File: config.mk
export PLATFORM = ihp-sg13g2
export DESIGN_NAME = tile_matrix_writer
export DESIGN_NICKNAME = d
export VERILOG_FILES = /design/src/rtl/tile_pkg.sv /design/src/rtl/tile_index_counter.sv /design/src/rtl/tile_matrix_writer.sv
export SDC_FILE = /design/constraint.sdc
export NUM_CORES = 1
export LEC_CHECK = 0
export BUFFER_PORTS_ARGS = -buffer_cell sg13g2_buf_2
export CORE_MARGIN = 35
export CORE_UTILIZATION = 32
export CTS_CLUSTER_SIZE = 8
export DETAILED_ROUTE_END_ITERATION = 6
export SKIP_LAST_GASP = 1
export SYNTH_ARGS = -nofsm -noshare
export SYNTH_HDL_FRONTEND = slang
export SYNTH_HIERARCHICAL = 1
export SYNTH_SLANG_ARGS = --single-unit
File: constraint.sdc
create_clock -name clk -period 8.9 [get_ports clk]
set_clock_uncertainty 0.2 [all_clocks]
set_input_delay 0.89 -clock clk [delete_from_list [all_inputs] [get_ports clk]]
set_output_delay 0.89 -clock clk [all_outputs]
set_load 0.01 [all_outputs]
File: src/rtl/tile_pkg.sv
// Shared definitions for the tiled matrix writer and its matching tiled reader.
package tile_pkg;

   typedef enum logic {
      FILL = 1'b0,
      FULL = 1'b1
   } wr_state_e;

   function automatic int unsigned tiles_per_dim(input int unsigned w, input int unsigned b);
      return w / b;
   endfunction

   // Flat bit position of tile (ti,tj) element (r,c) in a w x w matrix.
   function automatic int unsigned tile_bit_index(input int unsigned ti, input int unsigned tj,
                                                  input int unsigned r, input int unsigned c,
                                                  input int unsigned w, input int unsigned b);
      return (ti * b + r) * w + tj * b + c;
   endfunction

   function automatic int unsigned idx_width(input int unsigned n);
      return (n > 1) ? $clog2(n) : 1;
   endfunction

endpackage

File: src/rtl/tile_index_counter.sv
// 2-D wrapping tile position counter, tile column innermost.
module tile_index_counter
   import tile_pkg::*;
#(
   parameter int unsigned T  = 4,
   parameter int unsigned CW = idx_width(T)
) (
   input  logic          clk,
   input  logic          rst,
   input  logic          inc,
   input  logic          clr,
   output logic [CW-1:0] ti_o,
   output logic [CW-1:0] tj_o,
   output logic          last_o
);

   logic [CW-1:0] ti_q, ti_d;
   logic [CW-1:0] tj_q, tj_d;

   always_comb begin
      ti_d = ti_q;
      tj_d = tj_q;
      if (clr) begin
         ti_d = '0;
         tj_d = '0;
      end else if (inc) begin
         if (tj_q == CW'(T - 1)) begin
            tj_d = '0;
            ti_d = (ti_q == CW'(T - 1)) ? '0 : ti_q + CW'(1);
         end else begin
            tj_d = tj_q + CW'(1);
         end
      end
   end

   always_ff @(posedge clk or posedge rst) begin
      if (rst) begin
         ti_q <= '0;
         tj_q <= '0;
      end else begin
         ti_q <= ti_d;
         tj_q <= tj_d;
      end
   end

   assign ti_o   = ti_q;
   assign tj_o   = tj_q;
   assign last_o = (ti_q == CW'(T - 1)) && (tj_q == CW'(T - 1));

endmodule

File: src/rtl/tile_matrix_writer.sv
// Fills a W x W bit matrix from a row-major stream of B x B tiles and hands it
// downstream over valid/ready; flags tile_last disagreeing with the tile position.
module tile_matrix_writer
   import tile_pkg::*;
#(
   parameter int unsigned W = 16,
   parameter int unsigned B = 4
) (
   input  logic             clk,
   input  logic             rst,
   input  logic             tile_valid,
   output logic             tile_ready,
   input  logic [B*B-1:0]   tile_data,
   input  logic             tile_last,
   input  logic             abort,
   output logic [W*W-1:0]   a_data,
   output logic             a_valid,
   input  logic             a_ready,
   output logic             proto_err
);

   localparam int unsigned T  = tiles_per_dim(W, B);
   localparam int unsigned CW = idx_width(T);

   if ((W % B) != 0) begin : g_bad_dims
      $error("tile_matrix_writer: W must be a multiple of B");
   end

   wr_state_e      state_q, state_d;
   logic           tile_ready_q, tile_ready_d;
   logic           a_valid_q, a_valid_d;
   logic           proto_err_q, proto_err_d;
   logic [W*W-1:0] a_data_q, a_data_d;
   logic           accept;
   logic           wr;
   logic           cnt_inc;
   logic           cnt_clr;
   logic [CW-1:0]  ti;
   logic [CW-1:0]  tj;
   logic           last_tile;
   logic [T*T-1:0] tile_we;

   tile_index_counter #(.T(T), .CW(CW)) u_cnt (
      .clk    (clk),
      .rst    (rst),
      .inc    (cnt_inc),
      .clr    (cnt_clr),
      .ti_o   (ti),
      .tj_o   (tj),
      .last_o (last_tile)
   );

   assign accept = tile_valid && tile_ready_q;

   always_comb begin
      state_d      = state_q;
      tile_ready_d = 1'b0;
      a_valid_d    = a_valid_q;
      proto_err_d  = proto_err_q;
      wr           = 1'b0;
      cnt_inc      = 1'b0;
      cnt_clr      = 1'b0;
      case (state_q)
         FILL: begin
            // abort wins over a same-cycle tile, which is dropped unchecked
            if (abort) begin
               cnt_clr = 1'b1;
            end else if (accept) begin
               wr      = 1'b1;
               cnt_inc = 1'b1;
               if (tile_last != last_tile) begin
                  proto_err_d = 1'b1;
               end
               if (last_tile) begin
                  state_d   = FULL;
                  a_valid_d = 1'b1;
               end
            end
         end
         FULL: begin
            if (a_valid_q && a_ready) begin
               state_d   = FILL;
               a_valid_d = 1'b0;
            end
         end
         default: state_d = FILL;
      endcase
      tile_ready_d = (state_d == FILL);
   end

   // Each tile row is a contiguous B-bit slice of the flat matrix.
   for (genvar gi = 0; gi < T; gi++) begin : g_ti
      for (genvar gj = 0; gj < T; gj++) begin : g_tj
         assign tile_we[gi*T+gj] = wr && (ti == CW'(gi)) && (tj == CW'(gj));
         for (genvar gr = 0; gr < B; gr++) begin : g_row
            localparam int unsigned BASE = tile_bit_index(gi, gj, gr, 0, W, B);
            assign a_data_d[BASE +: B] = tile_we[gi*T+gj] ? tile_data[gr*B +: B]
                                                          : a_data_q[BASE +: B];
         end
      end
   end

   always_ff @(posedge clk or posedge rst) begin
      if (rst) begin
         state_q      <= FILL;
         tile_ready_q <= 1'b0;
         a_valid_q    <= 1'b0;
         proto_err_q  <= 1'b0;
         a_data_q     <= '0;
      end else begin
         state_q      <= state_d;
         tile_ready_q <= tile_ready_d;
         a_valid_q    <= a_valid_d;
         proto_err_q  <= proto_err_d;
         a_data_q     <= a_data_d;
      end
   end

   assign tile_ready = tile_ready_q;
   assign a_valid    = a_valid_q;
   assign proto_err  = proto_err_q;
   assign a_data     = a_data_q;

endmodule

* Yosys cells after proc, flatten, opt, wreduce, memory -nomap -nowiden
Index checks and enable logic that the tools add are counted.
** Operators by class
- Bitwise logic cells :: 3
- Multiplexer cells :: 22
- Reduce and logical (&&, ||, !) cells :: 30
- Equality and inequality tests :: 11
- Add/sub/neg operators :: 2
** Operator list (number)
- $logic_and A1 B1 Y1 :: 23
- $mux W2 :: 7
- $mux W1 :: 13
- $eq A2 B2 Y1 const B :: 4
- $reduce_and A4 Y1 :: 2
- $ne A2 B2 Y1 const B :: 3
- $add A2 B1 Y2 const B :: 2
- $eq A2 B1 Y1 const B :: 2
- $logic_not A2 Y1 :: 2
- $pmux W1 S2 :: 2
- $reduce_bool A2 Y1 :: 2
- $not A1 Y1 :: 3
- $ne A2 B1 Y1 const B :: 1
- $reduce_and A2 Y1 :: 1
- $ne A1 B1 Y1 :: 1
** Storage, ports and cells
- Bits in registers :: 264
- Input bits :: 22

* Longest topological paths before layout
Gate-level depths: netlist of run 1.
- Depth in word-level cells :: 7
- Depth in mapped cells :: 7

* Modules after synthesis
Netlist of run 1, hierarchy kept.
** Modules (own cells, without submodules)
- tile_matrix_writer :: cells each 630, instances 1, area each 18882.4 um^2, sequential area each 12737.1 um^2
- tile_index_counter :: cells each 17, instances 1, area each 330.2 um^2, sequential area each 196.0 um^2

* Worst setup path after synthesis of run 1
OpenSTA, ideal clock, no wires.
- Path type :: in2reg
- Start :: input abort
- End :: register a_data_q[143], in the netlist a_data[143]
- Data arrival time :: 1.578 ns
- Buffers on the path :: 3
- Setup slack :: 7.000 ns
- Stages on the path :: 6
- Library setup time :: 0.122 ns
- Data required time :: 8.578 ns
- Path through :: or2_1 buf_4 nor4_2 buf_8 buf_8 mux2_1
** On the way
- Word-level cells in the longest chain between the ends :: 4
** RTL lines
- from (decl) :: RTL line tile_matrix_writer.sv:15 : input logic abort,
- $mux W1 :: RTL line tile_matrix_writer.sv:66 : if (abort) begin
- $mux W1 :: RTL line tile_matrix_writer.sv:63 : case (state_q)
- $logic_and A1 B1 Y1 (2 in a row) :: RTL line tile_matrix_writer.sv:94 : assign tile_we[gi*T+gj] = wr && (ti == CW'(gi)) && (tj == CW'(gj));
- to (signal assigned) :: RTL line tile_matrix_writer.sv:115 : a_data_q <= a_data_d;
- to (decl) :: RTL line tile_matrix_writer.sv:33 : logic [W*W-1:0] a_data_q, a_data_d;
No other way between the ends.
A chain may end at the register's enable or synchronous reset.

==> results of run 1 <==
worst max-delay path, delay by kind of cell:
| family | cells | cell delay (ns) |
|---|---|---|
| buf+inv | 9 | 1.74 |
power breakdown:
group / total, uW / switching (uW) / internal, uW
sequential: 1760 / 31.9 / 1730
combinational: 202 / 107 / 94.6
clock: 1090 / 366 / 724
per-stage QoR:
| step | instances | hold WS [ns] |
|---|---|---|
| finish | 1015 | 0.0895 |
| floorplan | 647 | 0.0911 |
| global placement | 966 | 0.0758 |
| global route | 1015 | 0.101 |
| detailed placement | 966 | 0.0819 |
| CTS | 1015 | 0.0939 |
final cells by class:
| cell class | instances | area [um2] |
|---|---|---|
| flip-flops and latches | 264 | 12900 |
| multi-input cells | 309 | 5260 |
| clock buffers | 49 | 2030 |
| inverters | 4 | 21.8 |
| repair buffers | 389 | 3330 |
| fillers | 3440 | 35700 |
state kept, by name, indices dropped and copies added (netlist names):
| register | count |
|---|---|
| tile_ready | 1 |
| u_cnt/ti_o | 2 |
| a_data | 256 |
| a_valid | 1 |
| state_q | 1 |
| u_cnt/tj_o | 2 |
| proto_err | 1 |
per-layer routing:
metal / vias to the layer above / wire length (um) / share of wire (%)
Metal1: 3186 / - / -
Metal2: 3085 / 23800 / 48
Metal3: 33 / 25100 / 51
Metal4: 0 / 163 / 0.33
Metal5: - / 0 / 0
kinds of logic (layout without fill, tap and decap cells):
| family | after synthesis | after routing |
|---|---|---|
| AOI/OAI and AO/OA | 5 | 5 |
| xor gates and xnor gates | 5 | 5 |
| buffers and inverters | 74 | 442 |
| DFF | 264 | 264 |
| muxes | 256 | 256 |
| and+or+nand+nor | 43 | 43 |
how the worst max path moves through the flow:
stage          from     endpoint  slack [ns]  cells past startpoint
2_1_floorplan   rst    a_data[0]        3.21                      1
3_3_place_gp    rst  a_data[210]        5.92                      9
3_5_place_dp    rst  a_data[210]        5.83                      9
4_1_cts         rst  a_data[210]        6.16                      9
5_1_grt         rst  a_data[210]        6.05                      9
6_report        rst  a_data[210]        6.19                      9
placed cells by master, fill, tap and decap left out:
master and instances:
nor2b_2 4, a21o_1 2, buf_1 109, nand2_1 3, nor2_2 3, nor2b_1 1
a21oi_1 2, nor2_1 5, xor2_1 4, and2_1 2, nand2_2 1, and4_1 3
mux2_1 256, nand4_1 11, inv_1 4, xnor2_1 1, a22oi_1 1, buf_8 9
nor4_2 4, or2_1 2, nand2b_1 2, nand3_1 2, buf_16 40, dfrbpq_1 264
buf_2 280
==> impl_metrics.env, run 1 <==
export IMPL_run_status="finished clean"
export IMPL_critPathKind="input pin to asynchronous set/reset pin"
export IMPL_gr_usage_metal2_pct=13.9
export IMPL_cts_sinks=264
export IMPL_tritoncts="built"
export IMPL_metal3_usage_pct=11.5
export IMPL_synth_top_cells_by_area="dfrbpq_1 67%, mux2_1 24%, buf_8 2.9%"
export IMPL_insertedDiodeCount=0
export IMPL_gp_routability_congestion=0.592
export IMPL_coreArea_um2=59200
export IMPL_r2r_end="a_data[164]"
export IMPL_clock_path_buffers=3
export IMPL_vdd_drop_max_v=0.00317
export IMPL_synth_ff_type="dfrbpq_1"
export IMPL_netlist_area_um2=19200
export IMPL_min_period_ns=2.71
export IMPL_power_uw=3050
export IMPL_synth_area_per_cell_um2=29.7
export IMPL_initial_core_util_pct=32.4
export IMPL_routed_wl_um=49100
export IMPL_grt_pass1_wl_um=67300
export IMPL_yosys_mux_area_fraction_pct=24.2
export IMPL_track_usage_pct=6.31
export IMPL_cp_start_kind="input pin"
export IMPL_drv_fanout=0
export IMPL_ios=281
export IMPL_synth_comb_area_leader="multiplexers"
export IMPL_fin_nets=1032
export IMPL_via_count=6304
export IMPL_synth_compound_area_share_pct=0.283
export IMPL_crit_top_cell="buf_1"
export IMPL_fmaxAchievable_mhz=368
export IMPL_grt_max_degree=9
export IMPL_ys_types=24
export IMPL_required_ns=8.83
export IMPL_hold_viol=0
export IMPL_synth_area_leader_cell="dfrbpq_1"
export IMPL_drt_iter0_drc=239
export IMPL_ys_seq_area_share_pct=67.3
export IMPL_wl_per_cell_um=48.4
export IMPL_crit_path_cell_trace="buf_2 -> inv_1 -> buf_1 -> buf_1 -> buf_1 -> buf_1 -> buf_1 -> buf_1 -> buf_1"
export IMPL_grt_most_used_layer="Metal2"
export IMPL_r2r_slack_ns=6.87
export IMPL_clkLatencyLatePin_ns=0.31
export IMPL_stdcell_area_um2=23600
export IMPL_setup_ws_ns=6.19
export IMPL_drc=0
export IMPL_cts_root_buf="buf_8"
export IMPL_place_area_um2=21500
export IMPL_die_area_um2=99200
export IMPL_yosys_area_share_simple_pct=2.52
export IMPL_grt_setup_unrepaired="no"
export IMPL_min_path_type="flip-flop to flip-flop"
export IMPL_synth_nets=669
export IMPL_cts_setup_buffers=0
export IMPL_yosysWarningCount=4
export IMPL_grt_use_metal4_pct=0
export IMPL_end_kind="asynchronous set/reset pin"
export IMPL_arrival_ns=2.64
export IMPL_slowest_stage="buf_1"
export IMPL_first_pass_iters=4
export IMPL_reg2reg_from="u_cnt/tj_o[0]"
export IMPL_slew_headroom_pct=70.5
export IMPL_fin_crit_sh_pct=30.5
export IMPL_taps=0
export IMPL_leakage_uw=2.42
export IMPL_worstHoldStart="proto_err"
export IMPL_finalSetupViolCount=0
export IMPL_cpPeakStageDelay_ns=0.25
export IMPL_cts_resized=0
export IMPL_setup_tns_ns=0
export IMPL_cts_buffers=42
export IMPL_min_delay_path_depth=1
export IMPL_fp_dieH_um=315
export IMPL_worstMarginPinSlew_ns=0.740
export IMPL_ys_seq_elements=264
export IMPL_synth_most_common_cell="dfrbpq_1"
export IMPL_drive_gt1_share_pct=33.6
export IMPL_rows=64
export IMPL_whs_endpoint="proto_err"
export IMPL_avgViaCountPerCell=6.21
export IMPL_synth_top_area_share_pct=67.3
export IMPL_cellPowerDensity_nw_per_um2=129
export IMPL_post_place_ws_ns=5.83
export IMPL_synth_xor_area_share_pct=0.378
export IMPL_cap_violations=0
export IMPL_grt_overflow_total=0
export IMPL_first_global_vias=7159
export IMPL_final_antenna_net_count=0
export IMPL_hpwl_um=39300
export IMPL_path_clk_slew_ns=0.03
export IMPL_post_route_util_pct=39.8
export IMPL_synthCells=647
export IMPL_hold_buffers=0
export IMPL_fp_dieW_um=315
export IMPL_ys_top_cells_by_count="264 x dfrbpq_1, 256 x mux2_1, 32 x buf_1"
export IMPL_reg2reg_depth=5
export IMPL_synthToLayoutAreaGrowth_pct=22.7
export IMPL_htree_levels=3
export IMPL_drv_slew=0
export IMPL_io_buffers=280
export IMPL_antenna_found_initial=0
export IMPL_critPathMaxFanout=8
(Power assumes the default switching activity.)
==> run 2: changes to the inputs <==
clock period = 2.35 ns   (was 8.9 ns; I/O delays follow)
==> impl_metrics.env, run 2 (synthesis results as in run 1) <==
export IMPL_synthToLayoutAreaGrowth_pct=24.9
export IMPL_worstMarginPinSlew_ns=0.518
export IMPL_cts_setup_buffers=0
export IMPL_hold_viol=0
export IMPL_tritoncts="built"
export IMPL_drv_slew=0
export IMPL_via_count=6441
export IMPL_gr_usage_metal2_pct=14.6
export IMPL_coreArea_um2=59200
export IMPL_fmaxAchievable_mhz=575
export IMPL_end_kind="flip-flop"
export IMPL_seqPwrFrac_pct=57.5
export IMPL_worstHoldStart="abort"
export IMPL_path_clk_slew_ns=0.03
export IMPL_ios=281
export IMPL_hold_buffers=17
export IMPL_grt_overflow_total=0
export IMPL_avgViaCountPerCell=6.15
export IMPL_grt_setup_unrepaired="no"
export IMPL_track_usage_pct=6.45
export IMPL_mostFrequentLayoutCell="buf_2"
export IMPL_cellPowerDensity_nw_per_um2=483
export IMPL_insertedDiodeCount=0
export IMPL_p_sw_uw=1930
export IMPL_power_frac_clock_pct=35.7
export IMPL_grt_use_metal4_pct=0.0514
export IMPL_required_ns=2.33
export IMPL_largest_register_ffs=256
export IMPL_arrival_ns=1.72
export IMPL_first_pass_iters=4
export IMPL_vdd_drop_max_v=0.00435
export IMPL_initial_core_util_pct=32.4
export IMPL_finalSetupViolCount=0
export IMPL_die_area_um2=99200
export IMPL_cts_resized=0
export IMPL_rows=64
export IMPL_grt_most_used_layer="Metal2"
export IMPL_run_status="finished clean"
export IMPL_reg2reg_from="u_cnt/tj_o[1]"
export IMPL_io_buffers=280
export IMPL_hpwl_um=40200
export IMPL_grt_pass1_wl_um=68600
export IMPL_fin_crit_sh_pct=74.0
export IMPL_final_antenna_net_count=0
export IMPL_wl_per_cell_um=48.1
export IMPL_min_delay_path_depth=3
export IMPL_grt_max_degree=9
export IMPL_min_period_ns=1.74
export IMPL_cts_sinks=264
export IMPL_htree_levels=3
export IMPL_taps=0
export IMPL_final_cell_mix="291 x buf_2, 264 x dfrbpq_1, 256 x mux2_1"
export IMPL_drive_gt1_share_pct=33.9
export IMPL_drc=0
export IMPL_gp_routability_congestion=0.586
export IMPL_slew_headroom_pct=79.4
export IMPL_first_global_vias=7235
export IMPL_min_path_type="input pin to flip-flop"
export IMPL_drv_fanout=0
export IMPL_num_fill_cells=3396
export IMPL_cap_violations=0
export IMPL_clkLatencyLatePin_ns=0.30
export IMPL_comb_power_share_pct=6.8
export IMPL_cts_buffers=42
export IMPL_setup_tns_ns=0
export IMPL_fp_dieH_um=315
export IMPL_fp_dieW_um=315
export IMPL_swShare_pct=16.6
export IMPL_stdcell_area_um2=24000
export IMPL_reg2reg_depth=4
export IMPL_antenna_found_initial=0
export IMPL_p_int_uw=9660
export IMPL_cp_start_kind="flip-flop"
export IMPL_routed_wl_um=50400
export IMPL_place_area_um2=21700
export IMPL_startpoint="u_cnt/tj_o[1]"
export IMPL_metal3_usage_pct=11.4
export IMPL_drt_iter0_drc=270
export IMPL_clock_path_buffers=3
export IMPL_critPathKind="flip-flop to flip-flop"
export IMPL_cts_root_buf="buf_8"
export IMPL_critPathMaxFanout=8
export IMPL_leakage_uw=2.40
export IMPL_fin_nets=1064
==> run 2: area by class of cell <==
class / count / area (um2) / area share [%]
sequential: 264 / 12900 / 53.9
multi-input combinational: 309 / 5260 / 21.9
timing repair buffer: 421 / 3750 / 15.6
clock buffer: 49 / 2030 / 8.45
inverter: 4 / 27.2 / 0.113
==> run 2: metrics by stage <==
step / power [uW] / hold slack [ns] / util [%] / worst slack (ns) / instances
detailed placement: 7500 / 0.0813 / 36.6 / 0.600 / 981
global route: 11900 / 0.0156 / 40.5 / 0.491 / 1047
CTS: 11600 / 0.00721 / 40.5 / 0.593 / 1047
floorplan: 7050 / 0.0911 / - / 0.566 / 647
global placement: 7490 / 0.0737 / 36.6 / 0.621 / 981
finish: 11600 / 0.0335 / 40.5 / 0.611 / 1047
==> run 2: routing by layer <==
metal   vias up  wire length [um]  part of all wire (%)
Metal5        -                 0                     0
Metal4        0               425                  0.84
Metal3       45             24900                    49
Metal2     3131             25100                    50
Metal1     3265                 -                     -
==> run 2: critical path, cell delays in order, from the launching register on <==
cell and delay, ns:
dfrbpq_1 0.29, nand2_1 0.22, nor4_2 0.45, buf_2 0.27, mux2_1 0.19
==> run 2: power by group through the flow <==
stage          clock network [uW]  logic [uW]  registers (uW)
6_report                     4130         791            6660
3_3_place_gp                    0         783            6710
3_5_place_dp                    0         794            6710
5_1_grt                      4330         856            6680
4_1_cts                      4160         808            6660
2_1_floorplan                   0         297            6760
==> run 2: final timing paths <==
| check | endpoint | slack [ns] |
|---|---|---|
| worst max-delay path | a_data[189] | 0.61 |
| worst max register to register | a_data[189] | 0.61 |
| max in group asynchronous | a_data[39] | 0.75 |
| worst min register to register | proto_err | 0.08 |
| worst min-delay path | u_cnt/tj_o[1] | 0.03 |
| min in group asynchronous | a_data[255] | 0.38 |
==> run 3: changes to the inputs <==
clock period = 1.4 ns   (was 2.35 ns; I/O delays follow)
==> impl_metrics.env, run 3 (synthesis results as in run 1) <==
export IMPL_routed_wl_metal4_um=395
export IMPL_avgViaCountPerCell=5.98
export IMPL_path_clk_slew_ns=0.03
export IMPL_routedLengthmetal2_um=25200
export IMPL_die_area_um2=99200
export IMPL_min_period_ns=1.34
export IMPL_wl_metal3_um=24500
export IMPL_fin_crit_sh_pct=96.0
export IMPL_whs_endpoint="a_data[96]"
export IMPL_via_count=6504
export IMPL_drv_slew=0
export IMPL_track_usage_pct=6.41
export IMPL_mostFrequentLayoutCell="buf_2"
export IMPL_routed_wl_um=50100
export IMPL_required_ns=1.38
export IMPL_grt_setup_unrepaired="yes"
export IMPL_largest_register_ffs=256
export IMPL_coreArea_um2=59200
export IMPL_ios=281
export IMPL_arrival_ns=1.32
export IMPL_run_status="finished clean"
export IMPL_insertedDiodeCount=0
export IMPL_htree_levels=3
export IMPL_finalSetupViolCount=0
export IMPL_hold_viol=0
export IMPL_end_kind="flip-flop"
export IMPL_cap_violations=0
export IMPL_setup_tns_ns=0
export IMPL_drive_gt1_share_pct=38.5
export IMPL_final_antenna_net_count=0
export IMPL_gr_usage_metal2_pct=14.6
export IMPL_r2r_slack_ns=0.06
export IMPL_wl_per_cell_um=46.1
export IMPL_vdd_drop_max_v=0.0158
export IMPL_worstMarginPinSlew_ns=0.262
export IMPL_grt_pass1_wl_um=68500
export IMPL_place_inst=997
export IMPL_r2r_end="a_data[231]"
export IMPL_reg2reg_from="u_cnt/tj_o[0]"
export IMPL_clkLatencyLatePin_ns=0.30
export IMPL_fmaxAchievable_mhz=744
export IMPL_holdWs_ns=0.0364
export IMPL_fp_dieW_um=315
export IMPL_min_path_type="input pin to flip-flop"
export IMPL_cts_sinks=264
export IMPL_cts_root_buf="buf_8"
export IMPL_drv_fanout=0
export IMPL_first_global_vias=7256
export IMPL_min_delay_path_depth=3
export IMPL_grt_max_degree=9
export IMPL_drc=0
export IMPL_clock_path_buffers=3
export IMPL_grt_use_metal4_pct=0.0471
export IMPL_critPathMaxFanout=6
export IMPL_fp_dieH_um=315
export IMPL_fin_nets=1104
export IMPL_startpoint="u_cnt/tj_o[0]"
export IMPL_rows=64
export IMPL_cellPowerDensity_nw_per_um2=784
export IMPL_cp_start_kind="flip-flop"
export IMPL_io_buffers=280
export IMPL_synthToLayoutAreaGrowth_pct=29.4
export IMPL_gp_routability_congestion=0.590
export IMPL_antenna_found_initial=0
export IMPL_metal3_usage_pct=11.3
export IMPL_taps=0
export IMPL_post_route_util_pct=42.0
export IMPL_grt_most_used_layer="Metal2"
export IMPL_reg2reg_depth=4
export IMPL_slew_headroom_pct=89.6
export IMPL_first_pass_iters=4
export IMPL_initial_core_util_pct=32.4
export IMPL_tritoncts="built"
export IMPL_drt_iter0_drc=234
export IMPL_critPathKind="flip-flop to flip-flop"
export IMPL_cts_buffers=42
export IMPL_grt_overflow_total=0
export IMPL_final_cell_mix="307 x buf_2, 262 x dfrbpq_1, 256 x mux2_1"
export IMPL_worstHoldStart="tile_data[8]"
export IMPL_final_cells=1087
export IMPL_leakage_uw=2.36
export IMPL_hpwl_um=40000
run 3: changes by cell type in the layout (fill, tap and decap cells not counted), sizes merged:
cell,previous run,this run
dlygate4sd3,17,21
buf,453,489
run 3: worst max path at each step:
stage / to / slack (ns) / depth (start not counted)
2_1_floorplan: a_data[108] / 0.12 / 5
3_3_place_gp: a_data[126] / -0.02 / 5
3_5_place_dp: a_data[124] / -0.05 / 4
4_1_cts: a_data[95] / 0.0004 / 7
5_1_grt: a_data[189] / -0.01 / 6
6_report: a_data[231] / 0.06 / 4
run 3: cell type report:
type | count | area, um2
Inverter | 4 | 34.5
Sequential cell | 264 | 12900
Clock buffer | 49 | 2030
Fill cell | 3366 | 34400
Timing Repair Buffer | 461 | 4610
Multi-Input combinational cell | 309 | 5260
run 3: timing repair:
action                     in CTS  in global routing
pin swaps                       3                  8
setup buffers                   1                 19
setup endpoints to repair      52                183
hold buffers                   21                  0
hold endpoints to repair       71                  0
gates resized for setup         6                 16
run 3: where the power goes:
part / switching [uW] / internal, uW
logic: 707 / 675
clock network: 2320 / 4600
registers: 208 / 11000
run 3: routing by layer:
metal,up-vias,part of all wire [%]
Metal1,3348,-
Metal2,3109,50
Metal3,47,49
Metal4,0,0.79
Metal5,-,0
run 3: critical path: stages, from the launching register on:
cell and delay (ns):
dfrbpq_1 0.24, nor2b_2 0.17, and4_1 0.31, buf_8 0.14, mux2_1 0.16
run 3: stage by stage:
| step | setup WS (ns) | power [uW] | cell area [um2] |
|---|---|---|---|
| after floorplan | 0.123 | 11800 | 19200 |
| after global placement | -0.0195 | 12600 | 22200 |
| after detailed placement | -0.0475 | 12600 | 22200 |
| after CTS | 0.000352 | 19600 | 24600 |
| after global routing | -0.00986 | 20000 | 24900 |
| final | 0.0560 | 19500 | 24900 |
